$ cat src/rtl/oam_dma.sv
// OAM DMA engine: a write to the DMA start register copies LEN bytes from {base, idx}
// into PPU OAM, one byte per M-cycle tick, after a one-tick startup delay.
module oam_dma #(
  parameter logic [15:0] REG_ADDR = 16'hFF46,
  parameter int          LEN      = 160
) (
  input  logic        clk,
  input  logic        reset,
  input  logic        tick,
  input  logic        reg_wr_en,
  input  logic [15:0] reg_addr,
  input  logic [7:0]  reg_wdata,
  output logic [7:0]  reg_rdata,
  output logic        src_rd_req,
  output logic [15:0] src_addr,
  input  logic [7:0]  src_rdata,
  output logic        oam_we,
  output logic [7:0]  oam_addr,
  output logic [7:0]  oam_wdata,
  output logic        dma_active
);

  typedef enum logic [1:0] {
    IDLE  = 2'd0,
    DELAY = 2'd1,
    READ  = 2'd2,
    WRITE = 2'd3
  } state_e;

  localparam logic [7:0] LAST_IDX = 8'(LEN - 1);

  state_e     state_q, state_d;
  logic [7:0] idx_q, idx_d;
  logic [7:0] base_q, base_d;

  logic       start;
  logic [7:0] eff_base;

  // NOTE: every variable written here gets a default first, so no path leaves it unassigned (no latch).
  always_comb begin
    start    = reg_wr_en && (reg_addr == REG_ADDR);
    eff_base = (base_q >= 8'hE0) ? (base_q - 8'h20) : base_q;

    state_d = state_q;
    idx_d   = idx_q;
    base_d  = base_q;

    unique case (state_q)
      IDLE:  state_d = IDLE;
      DELAY: if (tick) state_d = READ;
      READ:  if (tick) state_d = WRITE;
      WRITE: begin
        if (idx_q == LAST_IDX) begin
          state_d = IDLE;
        end else begin
          idx_d   = idx_q + 8'd1;
          state_d = READ;
        end
      end
      default: state_d = IDLE;
    endcase

    // A start write wins in every state; a byte already in WRITE still lands this clk.
    if (start) begin
      base_d  = reg_wdata;
      idx_d   = 8'd0;
      state_d = DELAY;
    end
  end

  // NOTE: sequential state uses non-blocking assignments so all flops update together on the edge.
  always_ff @(posedge clk or negedge reset) begin
    if (!reset) begin
      state_q <= IDLE;
      idx_q   <= 8'd0;
      base_q  <= 8'h00;
    end else begin
      state_q <= state_d;
      idx_q   <= idx_d;
      base_q  <= base_d;
    end
  end

  // Bus strobes decode from state so the read lands on the tick and the write one clk later,
  // matching the one-clk source latency; a concurrent restart drops the pending read.
  always_comb begin
    src_rd_req = (state_q == READ) && tick && !start;
    src_addr   = src_rd_req ? {eff_base, idx_q} : 16'h0000;
    oam_we     = (state_q == WRITE);
    oam_addr   = oam_we ? idx_q : 8'h00;
    oam_wdata  = oam_we ? src_rdata : 8'h00;
    dma_active = (state_q != IDLE);
    reg_rdata  = base_q;
  end

endmodule

$ cat config.mk
export PLATFORM = ihp-sg13g2
export DESIGN_NAME = oam_dma
export DESIGN_NICKNAME = d
export VERILOG_FILES = /design/src/rtl/oam_dma.sv
export SDC_FILE = /design/constraint.sdc
export NUM_CORES = 1
export LEC_CHECK = 0
export ABC_AREA = 1
export BUFFER_PORTS_ARGS = -buffer_cell sg13g2_buf_2
export CAP_MARGIN = 0
export CORE_MARGIN = 35
export CORE_UTILIZATION = 45
export DETAILED_ROUTE_END_ITERATION = 6
export HOLD_SLACK_MARGIN = 0.12
export PLACE_DENSITY = 0.84
export SLEW_MARGIN = 40
export SYNTH_ARGS = -nofsm -noshare
export SYNTH_HDL_FRONTEND = slang
export SYNTH_SLANG_ARGS = --single-unit
$ cat constraint.sdc
create_clock -name clk -period 0.95 [get_ports clk]
set_input_delay 0.19 -clock clk [delete_from_list [all_inputs] [get_ports clk]]
set_output_delay 0.19 -clock clk [all_outputs]
set_load 0.01 [all_outputs]
==> out/qor.csv, run 1 <==
stage,metric,value,unit
status,outcome,finished with violations,
status,violated_checks,setup timing,
die,tap_cells,0,
setup_path,critPathRequiredTime,0.76,ns
power_and_ir_drop,power.ir.vdd_worst,11.43,mV
clock_network,clk-insertion-delay-late,0.19,ns
die,fp.coreArea,4349,um^2
die,design.die.area,19050,um^2
setup_path,crit_path_cell_trace,inv_4 > nor3_2 > buf_4 > nor2b_1 > buf_2,
finish,layout.filler_cells,197,
power_and_ir_drop,powerDensity,826.7,nW/um^2
min_path,min_from,reg_wdata[6],
sta,setup_repair_after_global_routing_missed_its_margin,yes,
sta,period_share,121.4,%
finish,final_net_count,334,
setup_path,crit_path_start_kind,flip-flop,
yosys,number_of_distinct_standard_cells_referenced_by_the_synthesized_netlist,25,
sta,setup_viol,44,
sta,count_of_final_hold_check_violations,0,
sta,worst_slew_margin_rel,91.40,%
yosys,synth-seq-cells,18,
setup_path,worst-setup-path-type,reg -> out,
clock_network,cts_hold_repair.buffers,0,
die,die_width,138.0,um
setup_path,crit_path_max_incr_delay,0.21,ns
sta,fin_ws,-0.2035,ns
drt,count_of_antenna_violating_nets_left_after_detailed_routing,0,
clock_network,number_of_buffers_between_clock_root_and_the_deepest_sink,2,
yosys,post-synth-top-area-fraction,42.37,%
finish,final_layout_size_suffix_gt1_share,42.62,%
die,placement_rows,17,
grt,largest_net_degree_at_the_start_of_global_routing,9,
finish,synth_to_final_area_change,63.38,%
drt,via_per_inst,5.141,
sta,fanout_violations,0,
finish,antenna-diode-count,0,
sta,tightestPinTransition,0.2156,ns
finish,most_common_cell_after_layout_fill_and_taps_aside,sg13g2_buf_2,
grt,global_route_wire_length_before_repair,10650,um
die,initial_utilization,47.85,%
sta,fin_crit,1.153,ns
die,die_h,138.0,um
setup_path,critical_path.n_buffers_inverters,3,
setup_path,r2r_startpoint,state_q[1],
setup_path,worst_ep_arrival_time,0.96,ns
drt,vias,1532,
setup_path,critical_path.startpoint,state_q[1],
grt,global_route.usage.total,5.124,%
drt,mean_routed_wirelength_per_cell,26.36,um
yosys,synth_top_cell_by_area,sg13g2_dfrbpq_1,
grt,grt_pass1_vias,1414,
clock_network,master_cell_of_the_clock_root_buffer,sg13g2_buf_2,
yosys,syn_nets,198,
finish,most-common-layout-cells,"sg13g2_buf_2 (83), sg13g2_buf_1 (45), sg13g2_nand2_1 (26)",
drt,drc_errors,0,
drt,detail_route.iter0.violations,71,
grt,antenna_found_initial,0,
sta,slew_violations,0,
clock_network,cts_inserted_buffers,5,
clock_network,cts.htree.levels,2,
clock_network,cts_tree,done,
yosys,yosys_warnings,1,
sta,fmax,0.8669,GHz
yosys,synth_seq_area_share,42.37,%
setup_path,crit_path_end_kind,output pin,
clock_network,clock-sinks,18,
sta,skew,0.01237,ns
yosys,gate_count_after_technology_mapping,162,
min_path,hold_class,in -> reg,
placement,gp_congestion,0.5424,
setup_path,worst_path_max_delay_cell,sg13g2_dfrbpq_2,
drt,totalWireLength,7856,um
yosys,synth.cell_area,2081,um^2
setup_path,worst_path_dominant_cell_family,buffers and inverters,
die,io_pins,79,
power_and_ir_drop,cellLeakagePower,0.08642,uW
yosys,post_synthesis_mean_instance_area,12.85,um^2
yosys,synth.top_cells.by_area,"sg13g2_dfrbpq_1 (42%), sg13g2_nand2_1 (10%), sg13g2_nor2_1 (7.3%), sg13g2_nor2b_1 (7.0%), sg13g2_inv_1 (5.5%)",
placement,place_hpwl,6363,um
grt,grt_overflow_total,0,
clock_network,clkSlewWorstSetupHoldPaths,0.07,ns
drt,drt_pass1_iterations,4,
placement,port_buffers,78,
sta,whs,0.1679,ns
setup_path,critical_path_peak_fanout,8,
finish,final_util,78.18,%
run,maximum_capacitance_violations,0,
==> per-layer routing <==
metal   track usage [%]  wire [um]  vias up
Metal2            14.39       4797      678
Metal3            6.917       2745       61
Metal5                0          0        -
Metal4                0        314        0
Metal1                -          -      793
==> worst register-to-register path, stage delays in order (launching register included) <==
cell	delay [ns]
sg13g2_dfrbpq_2	0.21
sg13g2_buf_1	0.09
sg13g2_buf_8	0.07
sg13g2_nand2_2	0.07
sg13g2_buf_1	0.09
sg13g2_inv_2	0.04
sg13g2_nand2_2	0.09
sg13g2_nand2_2	0.09
sg13g2_nand2_2	0.07
sg13g2_a21oi_1	0.09
==> sequential cells by signal, indices dropped and copies added, names as in the netlist <==
name and count:
idx_q 8, state_q 2, reg_rdata 8
==> cell usage after synthesis <==
library cell and instances:
sg13g2_a21oi_1 6, sg13g2_and2_1 1, sg13g2_and3_1 1, sg13g2_buf_1 1, sg13g2_buf_2 1, sg13g2_buf_4 1
sg13g2_dfrbpq_1 18, sg13g2_inv_1 21, sg13g2_inv_2 2, sg13g2_mux2_1 1, sg13g2_nand2_1 30, sg13g2_nand2_2 7
sg13g2_nand2b_1 1, sg13g2_nand3_1 8, sg13g2_nand4_1 2, sg13g2_nor2_1 21, sg13g2_nor2_2 1, sg13g2_nor2b_1 16
sg13g2_nor2b_2 1, sg13g2_nor3_1 5, sg13g2_nor3_2 2, sg13g2_nor4_1 1, sg13g2_o21ai_1 11, sg13g2_or2_1 1
sg13g2_xnor2_1 2
==> final timing paths <==
check,slack [ns],cells after the start,endpoint
max,-0.20,5,src_addr[14]
min,0.17,3,reg_rdata[6]
max reg2reg,-0.12,9,idx_q[1]
min reg2reg,0.34,1,reg_rdata[5]
max in group asynchronous,0.53,2,idx_q[1]
min in group asynchronous,0.21,1,reg_rdata[5]
==> report_power, final <==
| part | total [uW] | internal, uW | switching, uW |
|---|---|---|---|
| logic | 1270 | 612 | 658 |
| registers | 1260 | 1210 | 53.2 |
| clock network | 280 | 111 | 169 |
| total | 2810 | 1930 | 880 |
==> cells by family (layout without fill, tap and decap cells) <==
family	after synthesis	after routing	share of synthesized area, %
buffers and inverters	26	162	7.672
and+or+nand+nor	98	98	40.28
muxes	1	1	0.8718
DFF	18	18	42.37
AOI/OAI and AO/OA	17	17	7.411
xor gates and xnor gates	2	2	1.395
==> through the flow <==
| step | TNS [ns] | worst slack, ns | cells | instance area (um^2) | power, uW |
|---|---|---|---|---|---|
| CTS | -3.960 | -0.1597 | 293 | 3255 | 2604 |
| finish | -6.491 | -0.2035 | 298 | 3400 | 2811 |
| detailed placement | -2.350 | -0.1126 | 283 | 3133 | 2268 |
| global placement | -2.093 | -0.09942 | 283 | 3133 | 2240 |
| floorplan | 0 | 0.002101 | 162 | 2081 | 1781 |
| global route | -9.028 | -0.2614 | 298 | 3400 | 2948 |
==> repair_timing <==
item                       CTS  global route
pin swaps                    2             4
setup endpoints to repair   33            42
gates resized for setup     13            20
setup buffers                3             5
==> area by class of cell <==
type                       instances  area, um^2  area share (%)
clock buffer                       5       45.36           1.334
inverter                          23       141.5           4.162
multi-input combinational        118        1107           32.55
clock inverter                     2       10.89          0.3202
sequential                        18       885.4           26.04
timing repair buffer             132        1210           35.59
(Power assumes the default switching activity.)
==> inputs of run 2 (changes only) <==
--- a/config.mk
+++ b/config.mk
@@ -12,7 +12,7 @@
 export CORE_UTILIZATION = 45
 export DETAILED_ROUTE_END_ITERATION = 6
 export HOLD_SLACK_MARGIN = 0.12
-export PLACE_DENSITY = 0.84
+export PLACE_DENSITY = 0.81
 export SLEW_MARGIN = 40
 export SYNTH_ARGS = -nofsm -noshare
 export SYNTH_HDL_FRONTEND = slang
==> out/qor.csv, run 2 (synthesized netlist as in run 1, its figures left out) <==
stage,metric,value,unit,change
status,outcome,finished with violations,,
status,violated_checks,setup timing,,
setup_path,crit_path_end_kind,output pin,,
setup_path,crit_path_cell_trace,buf_2 > nor3_2 > nor2b_2 > buf_2 > nand2_2 > nand2_2 > buf_8 > nor2_2 > buf_2,,
clock_network,number_of_buffers_between_clock_root_and_the_deepest_sink,2,,unchanged
placement,dp_slack,-0.1509,ns,-0.03826 ns
sta,fin_ws,-0.2755,ns,-0.07206 ns
finish,synth_to_final_area_change,90.24,%,
clock_network,cts_inserted_buffers,5,,unchanged
drt,wl_metal2,5759,um,+20%
sta,worst_slew_margin_rel,92.03,%,+0.63 points
finish,most-common-layout-cells,"sg13g2_buf_2 (83), sg13g2_buf_1 (47), sg13g2_nand2_2 (23)",,
drt,totalWireLength,10930,um,+39%
die,placement_rows,17,,unchanged
setup_path,worst_ep_arrival_time,1.04,ns,+0.08 ns
grt,grt_overflow_total,0,,unchanged
clock_network,cts.htree.levels,2,,unchanged
clock_network,cts_tree,done,,
sta,slew_violations,0,,unchanged
die,design.die.area,19050,um^2,unchanged
run,maximum_capacitance_violations,0,,unchanged
setup_path,path_common_cell,sg13g2_buf_2,,
clock_network,clk-insertion-delay-late,0.21,ns,+0.02 ns
drt,via_per_inst,6.179,,+20%
setup_path,crit_path_max_incr_delay,0.14,ns,-0.07 ns
power_and_ir_drop,power.ir.vdd_worst,14.15,mV,+24%
placement,port_buffers,78,,unchanged
finish,most_common_cell_after_layout_fill_and_taps_aside,sg13g2_buf_2,,
clock_network,master_cell_of_the_clock_root_buffer,sg13g2_buf_2,,
min_path,min_from,reg_wdata[4],,
grt,antenna_found_initial,0,,unchanged
setup_path,critPathRequiredTime,0.76,ns,about the same
placement,gp_congestion,0.5465,,+0.76%
drt,mean_routed_wirelength_per_cell,34.92,um,+32%
finish,layout.filler_cells,119,,-40%
grt,global_route.usage.total,5.297,%,+0.17 points
setup_path,critical_path_peak_fanout,7,,-1
clock_network,clock-sinks,18,,unchanged
drt,vias,1934,,+26%
finish,final_net_count,349,,+4.5%
sta,fmax,0.8160,GHz,-5.9%
clock_network,cts_hold_repair.buffers,0,,unchanged
sta,count_of_final_hold_check_violations,0,,unchanged
die,initial_utilization,47.85,%,unchanged
power_and_ir_drop,powerDensity,844.0,nW/um^2,+2.1%
finish,final_layout_size_suffix_gt1_share,53.99,%,+11 points
drt,drc_errors,0,,unchanged
die,die_h,138.0,um,unchanged
die,fp.coreArea,4349,um^2,unchanged
die,io_pins,79,,unchanged
sta,fanout_violations,0,,unchanged
setup_path,crit_path_start_kind,input pin,,
setup_path,critical_path.startpoint,reg_addr[5],,
clock_network,clkSlewWorstSetupHoldPaths,0.06,ns,about the same
placement,place_hpwl,6197,um,-2.6%
power_and_ir_drop,cellLeakagePower,0.07217,uW,-16%
setup_path,worst_path_dominant_cell_family,simple AND/OR/NAND/NOR gates,,
sta,tightestPinTransition,0.1998,ns,-0.01579 ns
sta,skew,0.009884,ns,-0.002483 ns
finish,antenna-diode-count,0,,unchanged
drt,metal4_wirelength,1433,um,+360%
die,die_width,138.0,um,unchanged
drt,count_of_antenna_violating_nets_left_after_detailed_routing,0,,unchanged
sta,period_share,129.0,%,+7.6 points
sta,setup_repair_after_global_routing_missed_its_margin,yes,,
power_and_ir_drop,power.total,3341,uW,+19%
setup_path,worst_path_max_delay_cell,sg13g2_nor2b_2,,
grt,grt_pass1_vias,1506,,+6.5%
sta,fin_crit,1.226,ns,+0.07206 ns
grt,largest_net_degree_at_the_start_of_global_routing,9,,unchanged
drt,drt_pass1_iterations,4,,unchanged
sta,setup_viol,46,,+4.5%
min_path,hold_class,in -> reg,,
setup_path,r2r_startpoint,idx_q[4],,
setup_path,worst-setup-path-type,in -> out,,
drt,metal3_wirelength,3737,um,+36%
setup_path,critical_path.n_buffers_inverters,4,,+1
die,tap_cells,0,,unchanged
drt,detail_route.iter0.violations,135,,+90%
grt,global_route_wire_length_before_repair,11110,um,+4.3%
## run 2: changes by cell type in the layout (fill, tap and decap cells not counted), moves of 7 or more
cell	previous run	this run
sg13g2_nand2_2	11	23
sg13g2_nor2b_1	16	9
sg13g2_nor2b_2	1	8
sg13g2_buf_8	5	14
sg13g2_nor2_1	11	4
sg13g2_nor2_2	11	18
sg13g2_nand2_1	26	14
## run 2: metrics by stage
step | hold WS, ns | utilization, % | instances | cell area, um^2 | setup TNS, ns
finish | 0.1496 | 91.03 | 313 | 3959 | -7.962
global route | 0.1475 | 91.03 | 313 | 3959 | -9.573
CTS | 0.1677 | 78.06 | 304 | 3395 | -4.772
detailed placement | 0.3002 | 72.09 | 282 | 3135 | -2.803
global placement | 0.3030 | 72.09 | 282 | 3135 | -2.128
floorplan | 0.2808 | - | 162 | 2081 | 0
## run 2: layer usage
metal   share of wire, %  GRT usage [%]  vias to the layer above
Metal4                13              0                        2
Metal5                 0              0                        -
Metal3                34          7.008                      163
Metal2                53          15.06                      944
Metal1                 -              -                      825
## run 2: final cells by class
type,instances,area (um^2),area share [%]
clock inverter,2,10.89,0.2750
sequential,18,887.2,22.41
multi-input combinational,118,1208,30.52
inverter,23,157.9,3.987
timing repair buffer,147,1649,41.66
clock buffer,5,45.36,1.146
## run 2: worst min-delay path: stages
cell,delay (ns)
sg13g2_buf_2,0.06
sg13g2_inv_1,0.03
sg13g2_o21ai_1,0.05
## run 2: path summary, 6_finish.rpt
path / end / slack [ns] / cells after the start
worst max-delay path: src_addr[3] / -0.28 / 9
worst min-delay path: reg_rdata[4] / 0.15 / 3
worst max register to register: idx_q[0] / -0.21 / 8
worst min register to register: reg_rdata[5] / 0.36 / 1
max in group asynchronous: reg_rdata[5] / 0.47 / 2
min in group asynchronous: idx_q[2] / 0.25 / 1
## run 2: report_power, final
| part | switching [uW] | internal [uW] |
|---|---|---|
| logic | 868 | 889 |
| clock network | 202 | 112 |
| registers | 62.0 | 1210 |
## run 2: what timing repair did
| item | CTS | global route |
|---|---|---|
| cloned | 0 | 0 |
| setup buffers | 15 | 10 |
| gates resized for setup | 21 | 72 |
| endpoints found under the setup margin | 34 | 44 |
| pin swaps | 7 | 16 |
